File: config.mk
export PLATFORM = asap7
export DESIGN_NAME = gpg_tick_poller
export DESIGN_NICKNAME = d
export VERILOG_FILES = /design/src/rtl/gpg_tick_poller.sv
export SDC_FILE = /design/constraint.sdc
export NUM_CORES = 1
export LEC_CHECK = 0
export BUFFER_PORTS_ARGS = -buffer_cell BUFx4_ASAP7_75t_R
export CAP_MARGIN = 20
export CELL_PAD_IN_SITES_DETAIL_PLACEMENT = 0
export CELL_PAD_IN_SITES_GLOBAL_PLACEMENT = 1
export CORE_MARGIN = 1
export CORE_UTILIZATION = 45
export CORNER = BC
export CTS_BUF_LIST = BUFx2_ASAP7_75t_R
export DETAILED_ROUTE_END_ITERATION = 7
export PLACE_DENSITY = 0.76
export SYNTH_ARGS = -nofsm -noshare
export SYNTH_HDL_FRONTEND = slang
export SYNTH_SLANG_ARGS = --single-unit
File: constraint.sdc
# times in ps, capacitances in fF
create_clock -name clk -period 720 [get_ports clk]
set_input_delay 216 -clock clk [delete_from_list [all_inputs] [get_ports clk]]
set_output_delay 216 -clock clk [all_outputs]
set_load 5 [all_outputs]
File: src/rtl/gpg_tick_poller.sv
// Periodic odometry poller: requests left then right motor tick counts and
// publishes signed deltas. Optional reply timeout with macro GPG_POLL_TIMEOUT_EN.
module gpg_tick_poller #(
  parameter int G_CLK_FREQ_MHZ   = 50,
  parameter int G_POLL_PERIOD_US = 10000,
  parameter int G_TIMEOUT_US     = 2000
) (
  input  logic        clk,
  input  logic        rst,
  input  logic        enable_i,
  output logic        get_motor_ticks_left_o,
  output logic        get_motor_ticks_rght_o,
  input  logic        motor_ticks_left_rdy_i,
  input  logic        motor_ticks_rght_rdy_i,
  input  logic [31:0] motor_ticks_left_i,
  input  logic [31:0] motor_ticks_rght_i,
  output logic [31:0] delta_left_o,
  output logic [31:0] delta_rght_o,
  output logic        odom_valid_o,
  output logic        timeout_o,
  output logic        overrun_o,
  output logic        busy_o
);

  localparam logic [31:0] C_PERIOD = 32'(G_CLK_FREQ_MHZ * G_POLL_PERIOD_US);

  if (G_CLK_FREQ_MHZ < 1 || G_POLL_PERIOD_US < 1 || G_TIMEOUT_US < 1)
    $error("gpg_tick_poller: clock, period and timeout parameters must be >= 1");

  typedef enum logic [2:0] {
    S_IDLE, S_REQ_L, S_WAIT_L, S_REQ_R, S_WAIT_R, S_UPDATE
  } state_t;

  state_t      r_state, w_next;
  logic [31:0] r_per_cnt;
  logic        w_tick;
  logic        w_to_exp;
  logic [31:0] r_cap_left, r_prev_left, r_prev_rght;
  logic [31:0] r_delta_left, r_delta_rght;
  logic        r_first;

  always_ff @(posedge clk or posedge rst) begin
    if (rst)                        r_per_cnt <= '0;
    else if (!enable_i)             r_per_cnt <= '0;
    else if (r_per_cnt == C_PERIOD - 32'd1) r_per_cnt <= '0;
    else                            r_per_cnt <= r_per_cnt + 32'd1;
  end

  assign w_tick = enable_i && (r_per_cnt == C_PERIOD - 32'd1);

`ifdef GPG_POLL_TIMEOUT_EN
  localparam logic [31:0] C_TIMEOUT = 32'(G_CLK_FREQ_MHZ * G_TIMEOUT_US);
  logic [31:0] r_to_cnt;

  // Held at 0 outside the wait states, so it starts from 0 on every WAIT entry.
  always_ff @(posedge clk or posedge rst) begin
    if (rst)                                        r_to_cnt <= '0;
    else if (r_state == S_WAIT_L || r_state == S_WAIT_R) r_to_cnt <= r_to_cnt + 32'd1;
    else                                            r_to_cnt <= '0;
  end

  assign w_to_exp = (r_to_cnt == C_TIMEOUT - 32'd1) &&
                    ((r_state == S_WAIT_L && !motor_ticks_left_rdy_i) ||
                     (r_state == S_WAIT_R && !motor_ticks_rght_rdy_i));
`else
  assign w_to_exp = 1'b0;
`endif

  always_ff @(posedge clk or posedge rst) begin
    if (rst) r_state <= S_IDLE;
    else     r_state <= w_next;
  end

  always_comb begin
    w_next                 = r_state;
    get_motor_ticks_left_o = 1'b0;
    get_motor_ticks_rght_o = 1'b0;
    odom_valid_o           = 1'b0;
    busy_o                 = (r_state != S_IDLE);
    overrun_o              = w_tick && (r_state != S_IDLE);
    timeout_o              = w_to_exp;
    case (r_state)
      S_IDLE:   if (w_tick) w_next = S_REQ_L;
      S_REQ_L: begin
        get_motor_ticks_left_o = 1'b1;
        w_next                 = S_WAIT_L;
      end
      S_WAIT_L: begin
        if (motor_ticks_left_rdy_i) w_next = S_REQ_R;
        else if (w_to_exp)          w_next = S_IDLE;
      end
      S_REQ_R: begin
        get_motor_ticks_rght_o = 1'b1;
        w_next                 = S_WAIT_R;
      end
      S_WAIT_R: begin
        if (motor_ticks_rght_rdy_i) w_next = S_UPDATE;
        else if (w_to_exp)          w_next = S_IDLE;
      end
      S_UPDATE: begin
        odom_valid_o = 1'b1;
        w_next       = S_IDLE;
      end
      default:  w_next = S_IDLE;
    endcase
  end

  // Deltas are registered on the edge entering UPDATE so they are already
  // valid during the odom_valid_o cycle.
  always_ff @(posedge clk or posedge rst) begin
    if (rst) begin
      r_cap_left   <= '0;
      r_prev_left  <= '0;
      r_prev_rght  <= '0;
      r_delta_left <= '0;
      r_delta_rght <= '0;
      r_first      <= 1'b1;
    end else begin
      if (r_state == S_WAIT_L && motor_ticks_left_rdy_i)
        r_cap_left <= motor_ticks_left_i;
      if (r_state == S_WAIT_R && motor_ticks_rght_rdy_i) begin
        if (r_first) begin
          r_delta_left <= '0;
          r_delta_rght <= '0;
        end else begin
          r_delta_left <= r_cap_left - r_prev_left;
          r_delta_rght <= motor_ticks_rght_i - r_prev_rght;
        end
        r_prev_left <= r_cap_left;
        r_prev_rght <= motor_ticks_rght_i;
        r_first     <= 1'b0;
      end
    end
  end

  assign delta_left_o = r_delta_left;
  assign delta_rght_o = r_delta_rght;

endmodule
==> results of run 1 <==
cell usage in the layout, fill, tap and decap left out, types with 20 or more instances in the layout:
cell         Yosys  routed
DFFASRHQNx1    196     196
TIEHIx1          1     196
BUFx4            0     137
NAND2x1        137     136
INVx1          121     120
OA21x2         114     114
AND2x2          94      94
AND3x1          70      70
XOR2x2          65      65
AO22x1          57      57
XNOR2x2         55      55
AO21x1          50      50
OR2x2           40      40
OA211x2         35      35
MAJx2           32      32
OR3x1           26      26
AND4x1          23      23
AO221x1         20      20
kinds of logic (layout without fill, tap and decap cells):
kind of cell    count (synthesis)  count (layout)  synth area share, %
simple gates                  439             439                 20.9
compound gates                364             364                 22.8
flops                         196             196                 39.0
buf+inv                       170             297                 4.66
xor+xnor                      120             120                 10.1
fa+ha+maj                      34              34                 2.42
other cells                     2             197               0.0459
power groups by stage:
stage	logic, W	clock network, W	registers, W
after detailed placement	0.000113	0	0.000306
after global placement	0.000113	0	0.000306
after global routing	0.000119	0.000234	0.000297
final	0.000114	0.000214	0.000297
after floorplan	0.0000869	0	0.000307
after CTS	0.000113	0.000220	0.000296
sequential cells by signal, summed over array words and instances (netlist names):
name and count:
r_prev_rght 32, r_prev_left 32, r_cap_left 32, r_state 3, r_per_cnt 32, delta_rght_o 32
r_first 1, delta_left_o 32
final timing paths:
check,end,from,cells after the start
worst max-delay path,overrun_o,r_per_cnt[5],7
worst max register to register,r_per_cnt[30],r_per_cnt[0],7
min in group asynchronous,r_prev_rght[1],rst,2
worst min register to register,delta_rght_o[6],delta_rght_o[6],1
worst min-delay path,delta_rght_o[6],delta_rght_o[6],1
max in group asynchronous,r_first,rst,2
per-layer routing:
layer / wire length [um] / part of all wire (%)
M7: 0 / 0
M6: 0 / 0
M5: 120 / 3.0
M4: 311 / 7.8
M3: 1840 / 46
M2: 1720 / 43
metrics by stage:
step | setup slack (ps) | instance area (um^2) | hold slack, ps | util, %
after floorplan | 237 | 199 | 36.9 | -
after global placement | 212 | 215 | 38.2 | 51.7
after detailed placement | 211 | 215 | 38.5 | 51.7
after CTS | 201 | 218 | 39.5 | 52.5
after global routing | 188 | 218 | 40.4 | 52.5
final | 208 | 218 | 39.2 | 52.5
worst max-delay path, stage by stage (launching register included):
cell and delay, ps:
DFFASRHQNx1 60, AND4x1 27, AND5x1 30, AND4x1 22
AND4x1 24, AND2x2 19, AND3x1 18, BUFx4 21
layout make-up:
class / count / area, um^2
well taps: 150 / 4.37
tie cells: 197 / 8.62
multi-input cells: 957 / 107
clock inverters: 15 / 2.32
flip-flops and latches: 196 / 74.3
inverters: 121 / 5.34
repair buffers: 144 / 14.8
clock buffers: 17 / 1.24
fillers: 2244 / 197
==> impl_metrics.json, run 1 <==
{
  "start_util_pct": 45.8,
  "ys_async_sr_fraction_pct": 100,
  "internal-power_w": 0.000397,
  "first_iter_violations": 377,
  "p_leak_nw": 137,
  "netlist.area_leader.share_pct": 39.0,
  "vdd_ir_drop_max_v": 0.00104,
  "fmax_ghz": 1.95,
  "grt_max_degree": 89,
  "io_pins": 139,
  "yosysMostFrequentCell": "DFFASRHQNx1",
  "ant_nets": 0,
  "status": "completed",
  "ys_top_cells_by_count": "DFFASRHQNx1 (196), NAND2x1 (137), INVx1 (121)",
  "setup_viol": 0,
  "fin_total_pwr_w": 0.000624,
  "critPathMaxFanout": 5,
  "fin_crit_sh_pct": 71.2,
  "p_per_area_nw_per_um2": 2860,
  "io_buffer_count": 137,
  "postCtsResizedCells": 0,
  "cts.hold.buffers_added": 0,
  "end_kind": "output pin",
  "die_x_um": 22.6,
  "tritoncts": "done",
  "dp_cells": 1765,
  "slew_headroom_pct": 12.9,
  "wire_per_inst_um": 2.22,
  "final_cells": 1797,
  "yosys.area.top_type": "DFFASRHQNx1",
  "grt_busiest_layer": "M2",
  "p_sw_share_pct": 36.4,
  "clock_latency_ps": 73,
  "clockBufferDepth": 2,
  "cts_setup_buffers": 0,
  "grt_pass1_vias": 11782,
  "grt_pass1_wl_um": 6210,
  "grtUsagem2_pct": 23.9,
  "row_count": 75,
  "diodes": 0,
  "clockRootBuffer": "BUFx2",
  "ys_seq_area_share_pct": 39.0,
  "use_m3_pct": 17.6,
  "vias": 13375,
  "worst_pin_slew_ps": 279,
  "p_seq_share_pct": 47.5,
  "track_usage_pct": 9.57,
  "post-route-min-period_ps": 512,
  "die_height_um": 22.6,
  "criticalPathCategory": "reg2out",
  "synthCells": 1325,
  "ys_ff_latch": 196,
  "p_sw_w": 0.000227,
  "hpwl_um": 3000,
  "m4_usage_pct": 3.17,
  "firstDrtPassIters": 4,
  "drive_above_1_share_pct": 39.3,
  "layout.nets": 1705,
  "area_growth_pct": 14.6,
  "finClkSkew_ps": 7.30,
  "htree_levels": 4,
  "avgSynthCellArea_um2": 0.144,
  "drv_slew": 0,
  "numCtsBuffers": 17,
  "coreArea_um2": 416,
  "clk_pin_slew_ps": 40,
  "synth-main-ff-cell": "DFFASRHQNx1",
  "ys_types": 46,
  "avgViaCountPerCell": 7.44,
  "combPwrFrac_pct": 18.2,
  "grt-ovfl-total": 0,
  "syn_area_um2": 190,
  "finalHoldViolCount": 0,
  "critical_path_required_ps": 504,
  "synthTopCellsByArea": "DFFASRHQNx1 (39%), NAND2x1 (6.3%), OA21x2 (6.1%), XOR2x2 (5.5%), XNOR2x2 (4.6%)",
  "ys_warn_count": 1,
  "gp_congestion": 0.582,
  "reg2reg_slack_ps": 390,
  "drt-total-wl_um": 3990,
  "power.share.clock_pct": 34.3,
  "drv_cap": 0,
  "die-area_um2": 510,
  "hold_path_class": "reg2reg",
  "cts.sinks": 196,
  "critPathArrivalTime_ps": 296,
  "fin_tns_setup_ps": 0,
  "drc_errors": 0,
  "startpoint_type": "flop",
  "rsz0062_at_grt": "no"
}
No activity file was read; power rests on OpenSTA's default activity.
==> run 2: changes to the inputs <==
ABC_AREA = 1   (was not set)
PLACE_DENSITY = 0.77   (was 0.76)
clock period = 470 ps   (was 720 ps; I/O delays follow)
==> run 2 against run 1 <==
  * First-iteration DRC count fell by 36%
  * Final cell count rose by 20%
  * Setup slack lost 140 ps
  * Routed wire length grew 17%
  * Critical path type unchanged
  * Largest power group unchanged
==> impl_metrics.json, run 2 <==
{
  "status": "completed",
  "critPathArrivalTime_ps": 257,
  "hold_path_class": "reg2reg",
  "m2Wirelength_um": 1990,
  "fmax_ghz": 2.51,
  "end_kind": "output pin",
  "track_usage_pct": 10.2,
  "p_leak_nw": 148,
  "critical_path_required_ps": 329,
  "setup_viol": 0,
  "synthTopCellsByArea": "DFFASRHQNx1 (35%), NOR2x1 (8.8%), OAI21x1 (8.5%), NAND2x1 (7.6%), AOI21x1 (6.8%)",
  "first_iter_violations": 242,
  "wl_m3_um": 2200,
  "ys_top_cells_by_count": "INVx1 (231), NOR2x1 (216), DFFASRHQNx1 (196)",
  "numCtsBuffers": 17,
  "start_util_pct": 45.7,
  "postCtsResizedCells": 0,
  "tritoncts": "done",
  "drv_cap": 0,
  "ys_ff_latch": 196,
  "synthCells": 1672,
  "drc_errors": 0,
  "ys_types": 37,
  "fin_total_pwr_w": 0.000922,
  "slew_headroom_pct": 6.35,
  "grt_pass1_wl_um": 7270,
  "clockRootBuffer": "BUFx2",
  "rsz0062_at_grt": "no",
  "netlist.area_leader.share_pct": 34.5,
  "clock_latency_ps": 77,
  "hpwl_um": 3620,
  "layout.nets": 2047,
  "die_height_um": 23.9,
  "yosysMostFrequentCell": "INVx1",
  "avgSynthCellArea_um2": 0.129,
  "syn_area_um2": 215,
  "io_pins": 139,
  "vdd_ir_drop_max_v": 0.00262,
  "die-area_um2": 569,
  "worst_pin_slew_ps": 300,
  "final_cell_mix": "INVx1 (230), NOR2x1 (216), DFFASRHQNx1 (196), TIEHIx1 (196), NAND2x1 (186)",
  "cts.hold.buffers_added": 0,
  "criticalPathCategory": "reg2out",
  "p_per_area_nw_per_um2": 3780,
  "drt-total-wl_um": 4670,
  "gp_congestion": 0.582,
  "drv_slew": 0,
  "die_x_um": 23.9,
  "ant_nets": 0,
  "cts.sinks": 196,
  "grt-ovfl-total": 0,
  "finalHoldViolCount": 0,
  "ys_warn_count": 1,
  "ys_async_sr_fraction_pct": 100,
  "row_count": 80,
  "vias": 15097,
  "grt_max_degree": 70,
  "layout_commonest_cell": "INVx1",
  "fill_cells": 2604,
  "cts_setup_buffers": 0,
  "io_buffer_count": 137,
  "grt_pass1_vias": 13566,
  "yosys.area.top_type": "DFFASRHQNx1",
  "coreArea_um2": 471,
  "clockBufferDepth": 2,
  "firstDrtPassIters": 3,
  "clk_pin_slew_ps": 44,
  "synth-main-ff-cell": "DFFASRHQNx1",
  "dr_wl_m4_um": 372,
  "fin_tns_setup_ps": 0,
  "drive_above_1_share_pct": 20.5,
  "avgViaCountPerCell": 7.03,
  "startpoint_type": "flop",
  "area_growth_pct": 13.4,
  "finClkSkew_ps": 8.46,
  "ys_seq_area_share_pct": 34.5,
  "wire_per_inst_um": 2.17,
  "diodes": 0,
  "htree_levels": 4,
  "fin_crit_sh_pct": 84.7,
  "post-route-min-period_ps": 398,
  "critPathMaxFanout": 5
}
[run 2: cell count changes after synthesis, moves of 35 or more]
cell	delta
OA211x2	-35
NAND2x1	+49
AO22x1	-41
AOI21x1	+110
NOR2x1	+199
INVx1	+110
AO21x1	+96
OA21x2	-99
AND2x2	-48
OAI21x1	+138
[run 2: path summary, 6_finish.rpt]
check / from / end / slack [ps] / depth (start not counted)
worst max-delay path: r_per_cnt[0] / overrun_o / 72 / 7
worst min-delay path: delta_left_o[16] / delta_left_o[16] / 40 / 1
worst max register to register: r_state[1] / delta_rght_o[14] / 153 / 4
worst min register to register: delta_left_o[16] / delta_left_o[16] / 40 / 1
max in group asynchronous: rst / r_prev_rght[23] / 291 / 3
min in group asynchronous: rst / r_cap_left[4] / 82 / 2
[run 2: through the flow]
step | instances | hold WS [ps] | instance area [um^2] | setup WS (ps) | utilization [%]
after global routing | 2149 | 41.1 | 244 | 49.7 | 51.8
after global placement | 2117 | 39.6 | 239 | 103 | 50.7
after floorplan | 1867 | 37.9 | 224 | 72.0 | -
after CTS | 2149 | 40.0 | 244 | 64.1 | 51.8
after detailed placement | 2117 | 39.3 | 239 | 101 | 50.7
final | 2149 | 40.0 | 244 | 71.8 | 51.8
[run 2: where the power goes]
group          internal, W  switching [W]  total (W)
clock network    0.0000898       0.000274   0.000364
registers         0.000448    0.000000583   0.000448
logic            0.0000381      0.0000716   0.000110
total             0.000575       0.000346   0.000922
[run 2: per-layer routing]
metal,part of all wire (%),track usage (%)
M3,47,19.6
M4,8.0,2.49
M6,0,0
M7,0,0
M5,2.4,2.42
M2,43,25.8
[run 2: area by class of cell]
cell class / count / area (um^2) / share of cell area [%]
tap: 160 / 4.67 / 1.91
clock buffer: 17 / 1.24 / 0.508
sequential: 196 / 74.3 / 30.5
multi-input combinational: 1179 / 126 / 51.5
timing repair buffer: 146 / 14.9 / 6.13
tie: 197 / 8.62 / 3.53
inverter: 239 / 10.6 / 4.36
clock inverter: 15 / 4.01 / 1.64
[run 2: critical path, stage by stage, from the launching register on]
cell	delay, ps
DFFASRHQNx1	55
NOR2x1	17
AND2x4	18
NAND2x2	11
NOR2x1	16
AND3x1	21
AND3x1	18
BUFx4	21
[run 2: logic make-up after synthesis]
group	count (synthesis)	synth area share, %
adder cells (fa/ha/maj)	4	0.312
buffers and inverters	295	7.13
other	2	0.0407
AO/OA/AOI/OAI	480	24.3
flip-flops	196	34.5
AND/OR/NAND/NOR	589	25.8
XOR/XNOR	106	7.93
==> run 3: changes to the inputs <==
ABC_AREA = 0   (was 1)
PLACE_DENSITY = 0.76   (was 0.77)
clock period = 340 ps   (was 470 ps; I/O delays follow)
==> run 3 against run 2 <==
  * The flow now finishes with violations (setup timing)
  * First-iteration DRC count increased by 34%
  * Clock skew fell by 1.3 ps
  * Via count down 11%
  * Highest routed layer unchanged
==> impl_metrics.json, run 3 (same netlist as run 1, synthesis figures left out) <==
{
  "hold_path_class": "reg2reg",
  "layout.nets": 1729,
  "numCtsBuffers": 17,
  "violations": "setup timing",
  "fin_total_pwr_w": 0.00131,
  "row_count": 75,
  "start_util_pct": 45.8,
  "worst_slack_ps": -39.8,
  "tritoncts": "done",
  "p_per_area_nw_per_um2": 5930,
  "drc_errors": 0,
  "io_pins": 139,
  "setup_viol": 1,
  "die-area_um2": 510,
  "clockRootBuffer": "BUFx2",
  "diodes": 0,
  "io_buffer_count": 137,
  "vias": 13443,
  "dp_cells": 1785,
  "fin_crit_sh_pct": 112,
  "startpoint_type": "flop",
  "area_growth_pct": 16.1,
  "rsz0062_at_grt": "yes",
  "grt_max_degree": 64,
  "clock_latency_ps": 74,
  "final_cells": 1821,
  "htree_levels": 4,
  "critPathArrivalTime_ps": 278,
  "drive_above_1_share_pct": 40.2,
  "clk_pin_slew_ps": 40,
  "firstDrtPassIters": 6,
  "die_x_um": 22.6,
  "hp-start": "delta_rght_o[6]",
  "grt_pass1_vias": 11906,
  "cts.sinks": 196,
  "critPathLaunch": "r_per_cnt[6]",
  "grt_pass1_wl_um": 6310,
  "coreArea_um2": 416,
  "grt-ovfl-total": 0,
  "critical_path_required_ps": 238,
  "cts.hold.buffers_added": 0,
  "ant_nets": 0,
  "die_height_um": 22.6,
  "fmax_ghz": 2.63,
  "gp_congestion": 0.573,
  "p_leak_nw": 141,
  "fill_cells": 2289,
  "end_kind": "output pin",
  "clockBufferDepth": 2,
  "first_iter_violations": 325,
  "avgViaCountPerCell": 7.38,
  "vdd_ir_drop_max_v": 0.00250,
  "drt-total-wl_um": 4020,
  "r2r_start": "r_per_cnt[7]",
  "worst_pin_slew_ps": 115,
  "drv_cap": 0,
  "wire_per_inst_um": 2.21,
  "post-route-min-period_ps": 380,
  "drv_slew": 0,
  "track_usage_pct": 9.70,
  "slew_headroom_pct": 64.2,
  "critPathMaxFanout": 3,
  "final_cell_mix": "DFFASRHQNx1 (196), TIEHIx1 (196), NAND2x1 (136), BUFx4 (136), INVx1 (120)",
  "hpwl_um": 3080,
  "criticalPathCategory": "reg2out",
  "fin_util_pct": 53.2,
  "finClkSkew_ps": 7.14,
  "finalHoldViolCount": 0,
  "status": "finished with violations"
}
==> run 3: through the flow <==
step / cell area, um^2 / setup WS [ps] / TNS [ps] / hold WS (ps)
CTS: 221 / -52.7 / -52.7 / 36.0
detailed placement: 217 / -4.36 / -8.04 / 38.6
global route: 221 / -57.5 / -57.5 / 30.8
floorplan: 199 / 22.9 / 0 / 36.9
finish: 221 / -39.8 / -39.8 / 39.2
global placement: 217 / -2.35 / -4.63 / 38.0
==> run 3: cell type report <==
type / count / area (um^2) / share of cell area, %
Tap cell: 150 / 4.37 / 1.98
Tie cell: 197 / 8.62 / 3.90
Clock inverter: 13 / 2.06 / 0.929
Clock buffer: 19 / 1.39 / 0.626
Multi-Input combinational cell: 957 / 107 / 48.5
Inverter: 121 / 5.34 / 2.41
Timing Repair Buffer: 168 / 17.8 / 8.07
Sequential cell: 196 / 74.3 / 33.6
==> run 3: per-layer routing <==
layer  global-route usage [%]  vias to the layer above  routed length [um]
M2                       24.5                     7636                1720
M7                          0                        -                   0
M6                          0                        0                   0
M1                          -                     5075                   -
M4                       3.13                       92                 350
M3                       17.9                      640                1850
M5                       2.28                        0                  98
==> run 3: path summary, 6_finish.rpt <==
kind | to | slack, ps | depth (start not counted)
setup / recovery | overrun_o | -40 | 7
max in group asynchronous | r_per_cnt[11] | 196 | 3
hold / removal | delta_rght_o[6] | 39 | 1
min in group asynchronous | r_cap_left[29] | 42 | 2
hold reg to reg | delta_rght_o[6] | 39 | 1
setup reg to reg | r_per_cnt[27] | 28 | 9
==> run 3: where the power goes <==
part           switching (W)  internal [W]
registers          0.0000112      0.000616
clock network       0.000330      0.000109
logic               0.000128      0.000118
==> run 3: timing repair <==
action | 4_1_cts | 5_1_grt
endpoints found under the setup margin | 1 | 1
resized for setup | 2 | 0
pin swaps | 3 | 2
setup buffers | 2 | 2
==> run 3: worst max-delay path, stage by stage, from the launching register on <==
cell and delay, ps:
DFFASRHQNx1 52, AND4x1 23, AND5x1 26, AND4x1 23, AND4x1 23, AND2x2 17, AND3x1 22, BUFx6f 16
